`config.mk`:
```
export PLATFORM = ihp-sg13g2
export DESIGN_NAME = mem_mapped_reg_bank_flat
export DESIGN_NICKNAME = d
export VERILOG_FILES = /design/src/rtl/mem_mapped_reg_bank_if.sv /design/src/rtl/mem_mapped_reg_bank.sv /design/src/flat_wrapper.sv
export SDC_FILE = /design/constraint.sdc
export NUM_CORES = 1
export LEC_CHECK = 0
export BUFFER_PORTS_ARGS = -buffer_cell sg13g2_buf_2
export CAP_MARGIN = 40
export CORE_AREA = 20 20 132 163
export DETAILED_ROUTE_END_ITERATION = 16
export DIE_AREA = 0 0 152 183
export HOLD_SLACK_MARGIN = 0.1
export PLACE_DENSITY_LB_ADDON = 0.2
export RECOVER_POWER = 50
export SYNTH_ARGS = -nofsm -noshare
export SYNTH_HDL_FRONTEND = slang
export SYNTH_SLANG_ARGS = --single-unit
```
`constraint.sdc`:
```
create_clock -name clk -period 1.98 [get_ports clk]
set_input_delay 0.297 -clock clk [delete_from_list [all_inputs] [get_ports clk]]
set_output_delay 0.297 -clock clk [all_outputs]
set_load 0.05 [all_outputs]
```
`src/rtl/mem_mapped_reg_bank_if.sv`:
```
// Data-memory bus bundle seen by a memory-mapped register bank.
// Ports:
//   mem_addr   address from the CPU
//   mem_wr_en  write strobe
//   mem_rd_en  read strobe
//   data_in    write data from the CPU
//   data_out   registered read data (zero when the bank is not selected)
//   rd_valid   high the cycle after a read that hit the bank
interface mem_mapped_reg_bank_if #(
   parameter int ADDR_W = 16,
   parameter int WIDTH  = 16
);
   logic [ADDR_W-1:0] mem_addr;
   logic              mem_wr_en;
   logic              mem_rd_en;
   logic [WIDTH-1:0]  data_in;
   logic [WIDTH-1:0]  data_out;
   logic              rd_valid;

   modport master (
      output mem_addr, mem_wr_en, mem_rd_en, data_in,
      input  data_out, rd_valid
   );

   modport slave (
      input  mem_addr, mem_wr_en, mem_rd_en, data_in,
      output data_out, rd_valid
   );
endinterface

```
`src/rtl/mem_mapped_reg_bank.sv`:
```
// Bank of NREGS memory-mapped registers at consecutive addresses from BASE.
// Each register is plain read/write or sticky status (write-one-to-clear).
// Read data is forced to zero when the bank is not selected so several banks
// can be OR-combined onto one read bus.
// Ports:
//   clk        rising-edge clock
//   rst        asynchronous reset, active-high
//   bus        slave side of the data-memory bus (addr, strobes, data, rd_valid)
//   hw_set     per-bit set requests, reg i at [i*WIDTH +: WIDTH] (sticky regs only)
//   reg_out    live register contents, reg i at [i*WIDTH +: WIDTH]
//   wr_pulse   bit i pulses one cycle after a bus write to reg i
module mem_mapped_reg_bank #(
   parameter int                         WIDTH    = 16,
   parameter int                         ADDR_W   = 16,
   parameter logic [ADDR_W-1:0]          BASE     = '0,
   parameter int                         NREGS    = 4,
   parameter logic [NREGS*WIDTH-1:0]     DEFAULTS = '0,
   parameter logic [NREGS-1:0]           W1C_MASK = '0
) (
   input  logic                     clk,
   input  logic                     rst,
   mem_mapped_reg_bank_if.slave     bus,
   input  logic [NREGS*WIDTH-1:0]   hw_set,
   output logic [NREGS*WIDTH-1:0]   reg_out,
   output logic [NREGS-1:0]         wr_pulse
);

   localparam logic [ADDR_W:0] NREGS_EXT = (ADDR_W+1)'(NREGS);

   logic [ADDR_W-1:0]       w_idx;
   logic                    w_hit;
   logic                    w_wr_hit;
   logic                    w_rd_hit;
   logic [NREGS-1:0]        w_wr_dec;
   logic [NREGS*WIDTH-1:0]  w_regs;
   logic [WIDTH-1:0]        w_rd_data;

   logic [WIDTH-1:0]        r_data_out;
   logic                    r_rd_valid;
   logic [NREGS-1:0]        r_wr_pulse;

   // Subtraction wraps, so addresses below BASE land on a large index and miss.
   assign w_idx    = bus.mem_addr - BASE;
   assign w_hit    = ({1'b0, w_idx} < NREGS_EXT);
   assign w_wr_hit = w_hit & bus.mem_wr_en;
   assign w_rd_hit = w_hit & bus.mem_rd_en;

   always_comb begin
      w_wr_dec = '0;
      for (int i = 0; i < NREGS; i++) begin
         w_wr_dec[i] = w_wr_hit & (w_idx == ADDR_W'(i));
      end
   end

   for (genvar gi = 0; gi < NREGS; gi++) begin : g_reg
      logic [WIDTH-1:0] r_val;

      if (W1C_MASK[gi]) begin : g_w1c
         logic [WIDTH-1:0] w_clr;
         assign w_clr = w_wr_dec[gi] ? bus.data_in : '0;

         // OR-ing the set term last lets hardware win over a same-cycle clear.
         always_ff @(posedge clk or posedge rst) begin
            if (rst) begin
               r_val <= DEFAULTS[gi*WIDTH +: WIDTH];
            end else begin
               r_val <= (r_val & ~w_clr) | hw_set[gi*WIDTH +: WIDTH];
            end
         end
      end else begin : g_plain
         logic w_unused_hw_set;
         assign w_unused_hw_set = ^hw_set[gi*WIDTH +: WIDTH];

         always_ff @(posedge clk or posedge rst) begin
            if (rst) begin
               r_val <= DEFAULTS[gi*WIDTH +: WIDTH];
            end else if (w_wr_dec[gi]) begin
               r_val <= bus.data_in;
            end
         end
      end

      assign w_regs[gi*WIDTH +: WIDTH] = r_val;
   end

   // Read mux uses the pre-edge register values, so a same-cycle write is not seen.
   always_comb begin
      w_rd_data = '0;
      if (w_rd_hit) begin
         for (int i = 0; i < NREGS; i++) begin
            if (w_idx == ADDR_W'(i)) begin
               w_rd_data = w_regs[i*WIDTH +: WIDTH];
            end
         end
      end
   end

   always_ff @(posedge clk or posedge rst) begin
      if (rst) begin
         r_data_out <= '0;
         r_rd_valid <= 1'b0;
         r_wr_pulse <= '0;
      end else begin
         r_data_out <= w_rd_data;
         r_rd_valid <= w_rd_hit;
         r_wr_pulse <= w_wr_dec;
      end
   end

   assign bus.data_out = r_data_out;
   assign bus.rd_valid = r_rd_valid;
   assign reg_out      = w_regs;
   assign wr_pulse     = r_wr_pulse;

endmodule

```
`src/flat_wrapper.sv`:
```
// flat-port wrapper written by rule: the top's interface ports become plain ports
module mem_mapped_reg_bank_flat 
#(
   parameter int                         WIDTH    = 16,
   parameter int                         ADDR_W   = 16,
   parameter logic [ADDR_W-1:0]          BASE     = '0,
   parameter int                         NREGS    = 4,
   parameter logic [NREGS*WIDTH-1:0]     DEFAULTS = '0,
   parameter logic [NREGS-1:0]           W1C_MASK = '0
)
  (clk, rst, hw_set, reg_out, wr_pulse, bus_mem_addr, bus_mem_wr_en, bus_mem_rd_en, bus_data_in, bus_data_out, bus_rd_valid);
  mem_mapped_reg_bank_if #(.ADDR_W(ADDR_W), .WIDTH(WIDTH)) bus_i ();
  input  logic clk;
  input  logic rst;
  input  logic [NREGS*WIDTH-1:0] hw_set;
  output logic [NREGS*WIDTH-1:0] reg_out;
  output logic [NREGS-1:0] wr_pulse;
  input wire logic [$bits(bus_i.mem_addr)-1:0] bus_mem_addr;
  input wire logic [$bits(bus_i.mem_wr_en)-1:0] bus_mem_wr_en;
  input wire logic [$bits(bus_i.mem_rd_en)-1:0] bus_mem_rd_en;
  input wire logic [$bits(bus_i.data_in)-1:0] bus_data_in;
  output wire logic [$bits(bus_i.data_out)-1:0] bus_data_out;
  output wire logic [$bits(bus_i.rd_valid)-1:0] bus_rd_valid;
  assign bus_i.mem_addr = bus_mem_addr;
  assign bus_i.mem_wr_en = bus_mem_wr_en;
  assign bus_i.mem_rd_en = bus_mem_rd_en;
  assign bus_i.data_in = bus_data_in;
  assign bus_data_out = bus_i.data_out;
  assign bus_rd_valid = bus_i.rd_valid;
  mem_mapped_reg_bank #(.WIDTH(WIDTH), .ADDR_W(ADDR_W), .BASE(BASE), .NREGS(NREGS), .DEFAULTS(DEFAULTS), .W1C_MASK(W1C_MASK)) u_core (.clk(clk), .rst(rst), .bus(bus_i), .hw_set(hw_set), .reg_out(reg_out), .wr_pulse(wr_pulse));
endmodule
```
==> results of run 1 <==
[worst paths after layout]
path                                                              end  slack [ns]
min in group asynchronous            u_core.bus.data_out[8]$_DFF_PP0_        0.33
worst min register to register  u_core.g_reg[0].r_val[13]$_DFFE_PP0P_        0.33
max in group asynchronous        u_core.g_reg[0].r_val[6]$_DFFE_PP0P_        1.12
worst min-delay path                     u_core.wr_pulse[3]$_DFF_PP0_        0.20
worst max register to register       u_core.bus.data_out[1]$_DFF_PP0_        1.39
worst max-delay path             u_core.g_reg[2].r_val[4]$_DFFE_PP0P_        0.64
[sequential cells by signal, summed over array words and instances, names as in the netlist]
register and count:
u_core.g.r_val 64, u_core.bus.data_out 16, u_core.bus.rd_valid 1, u_core.wr_pulse 4
[layout make-up]
| cell class | instances | area (um2) | share of cell area (%) |
|---|---|---|---|
| clock buffers | 17 | 749 | 8.97 |
| clock inverters | 11 | 59.9 | 0.717 |
| inverters | 1 | 5.44 | 0.0652 |
| multi-input cells | 117 | 2140 | 25.6 |
| flip-flops and latches | 85 | 4160 | 49.8 |
| repair buffers | 150 | 1240 | 14.8 |
[where the power goes]
group / internal (mW) / switching (mW)
clock network: 1.22 / 0.531
logic: 0.0586 / 0.0546
registers: 2.32 / 0.000228
[logic make-up after synthesis]
kind of cell | after synthesis | share of synthesized area, %
AND/OR/NAND/NOR | 37 | 5.71
multiplexers | 80 | 26.8
buffers and inverters | 14 | 4.42
flip-flops | 85 | 63.0
[worst register-to-register path: stages (launching register included)]
cell	delay, ns
dfrbpq_1	0.21
mux4_1	0.18
and2_1	0.09
[metal layers]
| layer | routed length, um | vias up | share of wire (%) |
|---|---|---|---|
| Metal2 | 7340 | 995 | 55 |
| Metal4 | 119 | 0 | 0.90 |
| Metal5 | 0 | - | 0 |
| Metal1 | - | 1192 | - |
| Metal3 | 5810 | 13 | 44 |
[placed cells by master, fill, tap and decap left out, types with 2 or more instances in the layout]
| master | instances |
|---|---|
| dfrbpq_1 | 85 |
| buf_2 | 83 |
| buf_1 | 67 |
| mux2_1 | 64 |
| and2_1 | 19 |
| mux4_1 | 16 |
| buf_16 | 16 |
| inv_1 | 12 |
| nand3_1 | 5 |
| nor2_1 | 4 |
| nor4_2 | 2 |
| nor2b_1 | 2 |
[through the flow]
step           cells  hold WS, ns  setup slack [ns]  utilization, %  area [um2]
4_1_cts          381        0.186             0.756            53.9        8430
6_report         381        0.202             0.643            53.4        8350
5_1_grt          381        0.191             0.546            53.4        8350
3_3_place_gp     353        0.321             0.478            48.7        7620
3_5_place_dp     353        0.321             0.451            48.7        7620
2_1_floorplan    216        0.424           0.00376               -        6600
==> out/metrics.yaml, run 1 <==
cts:
  cts.sinks: 85
  cts_tree: "done"
  clock-root-buffer: "buf_8"
  holdBufCountCts: 0
  clk_pin_slew_ns: 0.03
  cts_buffer_depth: 2
  post_cts_resized: 0
  h-tree-depth: 4
  cts_buffers: 17
  clock_latency_ns: 0.29
  post-cts-setup-buffers: 0
synthesis:
  seq_area_frac_synth_pct: 63.0
  yosys_warnings: 1
  synth-seq-cells: 85
  synth_largest_area_cell: "dfrbpq_1"
  synth_top_area_share_pct: 63.0
  yosysUniqueCellTypes: 17
  ys.flop_type: "dfrbpq_1"
  synth.most_common_cell: "dfrbpq_1"
  ys_top_cells_by_area: "dfrbpq_1 63%, mux2_1 18%, mux4_1 9.2%"
  syn_area_per_cell_um2: 30.6
  syn_nets: 316
  synthTopCellsByCount: "85 x dfrbpq_1, 64 x mux2_1, 19 x and2_1"
  syn_inst: 216
  syn_area_um2: 6600
sta:
  fin_setup_tns_ns: 0
  hold_viol_final: 0
  rsz0062_at_grt: "false"
  fanout_violations: 1
  finalCritPeriodShare_pct: 67.5
  fmaxAchievable_mhz: 748
  worst_pin_slew_ns: 0.407
  finalMaxSlewViolations: 0
  period_minus_slack_ns: 1.34
  clock_skew_ns: 0.00217
  relSlewSlack_pct: 83.8
  setup_viol: 0
setup_path:
  start_kind: "primary input"
  crit_arrival_ns: 1.51
  r2r_start: "u_core.g_reg[0].r_val[1]$_DFFE_PP0P_"
  r2r.worst_path.cells: 2
  crit_fanout: 8
  worst_path_max_delay_cell: "and4_1"
  worst_ep_required_time_ns: 2.15
  critPathBufInv: 2
  crit_type: "in -> reg"
  slowest_delay_ns: 0.27
  cp_top_family: "simple AND/OR/NAND/NOR gates"
  end_kind: "register"
  path_cells: "buf_2 > nor4_1 > and4_1 > nand3_1 > buf_1 > mux2_1"
  critical_path.startpoint: "bus_mem_addr[10]"
  cp.depth: 6
worst_hold_path:
  hold_depth: 2
  hold_start: "bus_mem_addr[0]"
  hp-class: "in -> reg"
layout:
  fin_nets: 472
  drive_above_1_share_pct: 26.8
  antenna_cells: 0
  syn2layout_area_growth_pct: 26.5
  n_fill_cell: 849
power:
  finalPower_mw: 4.19
  ir_worst_vdd_mv: 7.83
  cellPowerDensity_nw_per_um2: 502
  leakage_nw: 513
routing:
  first_pass_iters: 4
  dr_total_vias: 2200
  ant_nets: 0
  avgRoutedWirePerCell_um: 34.8
  drt-total-wl_um: 13300
  drc: 0
  drt-initial-drc-count: 92
  vias_per_cell: 5.77
global_route:
  grt_util_metal4_pct: 0
  grt_max_degree: 17
  grt.busiest_layer: "Metal2"
  track_usage_pct: 6.71
  first_global_vias: 2502
  grt_first_pass_wirelength_um: 19800
  gr-usage-metal3_pct: 10.5
  antenna_found_initial: 0
  overflow: 0
  use_metal2_pct: 17.2
run_status:
  status: "complete, but fails checks"
  violations: "max-fanout violations"
die:
  rows: 37
  core_um2: 15600
  fp.dieH_um: 183
  ios: 185
  start_util_pct: 42.2
  die_x_um: 152
  die-area_um2: 27800
  taps: 0
flow_run:
  maxCapViolations: 0
place:
  gp_congestion: 0.570
  port_buffers: 120
  dp_hpwl_um: 10500
(Power assumes the default switching activity.)
==> run 2: changes to the inputs <==
Settings changed: CORE_AREA 20 20 132 163 to 20 20 126 156, DIE_AREA 0 0 152 183 to 0 0 146 176.
Clock period 1.98 ns to 1.39 ns, I/O delays scaled along.
==> run 2 against run 1 <==
Against the previous run:
- the flow still finishes with violations (max-fanout violations)
- global-route usage grew 0.43 points
- clock skew about the same
- hold slack got worse by 0.050 ns
- clock power decreased by 15%
- core utilization up 6.8 points
- sequential share of layout area shrank 0.35 points
- sequential cell count unchanged
- critical path depth did not move
==> out/metrics.yaml, run 2 (synthesized netlist as in run 1, its figures left out) <==
worst_hold_path:
  hold_depth: 3  # was 2
  hp-class: "in -> reg"  # unchanged
power:
  cellPowerDensity_nw_per_um2: 593  # was 502 nW/um2
  finalPower_mw: 4.99  # was 4.19 mW
  ir_worst_vdd_mv: 4.50  # was 7.83 mV
  leakage_nw: 405  # was 513 nW
flow_run:
  maxCapViolations: 0  # unchanged
die:
  start_util_pct: 47.3  # was 42.2%
  die-area_um2: 25700  # was 27800 um2
  rows: 35  # was 37
  fp.dieH_um: 176  # was 183 um
  die_x_um: 146  # was 152 um
  ios: 185  # unchanged
  taps: 0  # unchanged
  core_um2: 14000  # was 15600 um2
global_route:
  antenna_found_initial: 0  # unchanged
  track_usage_pct: 7.15  # was 6.71%
  grt_max_degree: 17  # unchanged
  overflow: 0  # unchanged
  grt_first_pass_wirelength_um: 19600  # was 19800 um
  first_global_vias: 2582  # was 2502
setup_path:
  slowest_delay_ns: 0.35  # was 0.27 ns
  worst_ep_required_time_ns: 1.61  # was 2.15 ns
  crit_arrival_ns: 1.39  # was 1.51 ns
  cp_top_family: "buffers and inverters"  # was simple AND/OR/NAND/NOR gates
  start_kind: "primary input"  # unchanged
  crit_type: "in -> reg"  # unchanged
  end_kind: "register"  # unchanged
  cp.depth: 6  # unchanged
  path_cells: "dlygate4sd3_1 > buf_1 > nor2b_1 > nand3_1 > buf_2 > mux2_1"  # was buf_2 > nor4_1 > and4_1 > nand3_1 > buf_1 > mux2_1
  critPathBufInv: 3  # was 2
  crit_fanout: 7  # was 8
  worst_path_max_delay_cell: "dlygate4sd3_1"  # was and4_1
  r2r.worst_path.cells: 2  # unchanged
run_status:
  violations: "max-fanout violations"  # unchanged
  status: "complete, but fails checks"  # unchanged
layout:
  antenna_cells: 0  # unchanged
  final_cell_mix: "93 x buf_2, 85 x dfrbpq_1, 64 x mux2_1"  # was 85 x dfrbpq_1, 83 x buf_2, 67 x buf_1
  final_common_cell: "buf_2"  # was dfrbpq_1
  n_fill_cell: 701  # was 849
  final_util_pct: 60.2  # was 53.4%
  largest_reg_flops: 64  # unchanged
  syn2layout_area_growth_pct: 27.4  # was 26.5%
  fin_nets: 493  # was 472
  drive_above_1_share_pct: 29.9  # was 26.8%
  regMostFlops: "u_core.g.r_val"  # unchanged
cts:
  cts.sinks: 85  # unchanged
  holdBufCountCts: 18  # was 0
  cts_tree: "done"  # unchanged
  clock-root-buffer: "buf_4"  # was buf_8
  h-tree-depth: 4  # unchanged
  cts_buffers: 17  # unchanged
  clk_pin_slew_ns: 0.03  # about the same
  post-cts-setup-buffers: 0  # unchanged
  post_cts_resized: 0  # unchanged
  cts_buffer_depth: 2  # unchanged
  clock_latency_ns: 0.33  # was 0.29 ns
sta:
  fmaxAchievable_mhz: 850
  clock_skew_ns: 0.00246  # was 0.00217 ns
  relSlewSlack_pct: 88.6  # was 83.8%
  finalCritPeriodShare_pct: 84.6
  finalMaxSlewViolations: 0  # unchanged
  hold_slack_ns: 0.153  # was 0.202 ns
  period_minus_slack_ns: 1.18
  rsz0062_at_grt: "false"  # unchanged
  hold_viol_final: 0  # unchanged
  worst_pin_slew_ns: 0.287  # was 0.407 ns
  fanout_violations: 1  # unchanged
  setup_viol: 0  # unchanged
routing:
  ant_nets: 0  # unchanged
  vias_per_cell: 5.61  # was 5.77
  drc: 0  # unchanged
  drt-total-wl_um: 13000  # was 13300 um
  dr_total_vias: 2256  # was 2200
  wl_metal2_um: 7350  # was 7340 um
  drt-initial-drc-count: 86  # was 92
  metal4_length_um: 159  # was 119 um
  first_pass_iters: 4  # unchanged
  avgRoutedWirePerCell_um: 32.4  # was 34.8 um
  wl_metal3_um: 5520  # was 5810 um
place:
  gp_congestion: 0.544  # was 0.570
  dp_hpwl_um: 10300  # was 10500 um
  port_buffers: 120  # unchanged
[run 2: cell types whose count changed in the layout (fill, tap and decap cells not counted), moves of 4 or more]
cell / delta
buf_1: -13
buf_16: -16
buf_2: +10
buf_4: +4
buf_8: +18
dlygate4sd3_1: +18
[run 2: report_power, final]
| group | switching (mW) | total [mW] | internal, mW |
|---|---|---|---|
| clock network | 0.604 | 1.49 | 0.891 |
| registers | 0.000322 | 3.30 | 3.30 |
| logic | 0.0811 | 0.190 | 0.109 |
[run 2: area by class of cell]
type	count	area [um2]	area share [%]
inverter	1	5.44	0.0647
timing repair buffer	171	1640	19.5
clock inverter	11	59.9	0.712
multi-input combinational	117	2150	25.5
clock buffer	17	392	4.66
sequential	85	4160	49.5
[run 2: worst reg2reg max path, stage by stage, from the launching register on]
cell and delay, ns:
dfrbpq_1 0.22, mux4_1 0.19, and2_1 0.08
[run 2: metrics by stage]
step | worst slack, ns | setup TNS [ns] | cells | instance area (um2)
after floorplan | 0.231 | 0 | 216 | 6610
after global placement | 0.00947 | 0 | 356 | 7780
after detailed placement | -0.0128 | -0.0359 | 356 | 7780
after CTS | 0.253 | 0 | 402 | 8530
after global routing | 0.149 | 0 | 402 | 8410
final | 0.214 | 0 | 402 | 8410
[run 2: final timing paths]
check	startpoint	to	slack, ns
max	bus_mem_addr[1]	u_core.g_reg[2].r_val[0]$_DFFE_PP0P_	0.21
min	bus_mem_addr[0]	u_core.wr_pulse[2]$_DFF_PP0_	0.15
max reg2reg	u_core.g_reg[1].r_val[9]$_DFFE_PP0P_	u_core.bus.data_out[9]$_DFF_PP0_	0.78
min reg2reg	u_core.g_reg[0].r_val[3]$_DFFE_PP0P_	u_core.g_reg[0].r_val[3]$_DFFE_PP0P_	0.33
max in group asynchronous	rst	u_core.g_reg[3].r_val[12]$_DFFE_PP0P_	0.64
min in group asynchronous	rst	u_core.bus.data_out[2]$_DFF_PP0_	0.22
[run 2: layer usage]
layer / GRT usage, % / part of all wire (%)
Metal4: 0.253 / 1.2
Metal2: 18.5 / 56
Metal3: 10.8 / 42
Metal5: 0 / 0
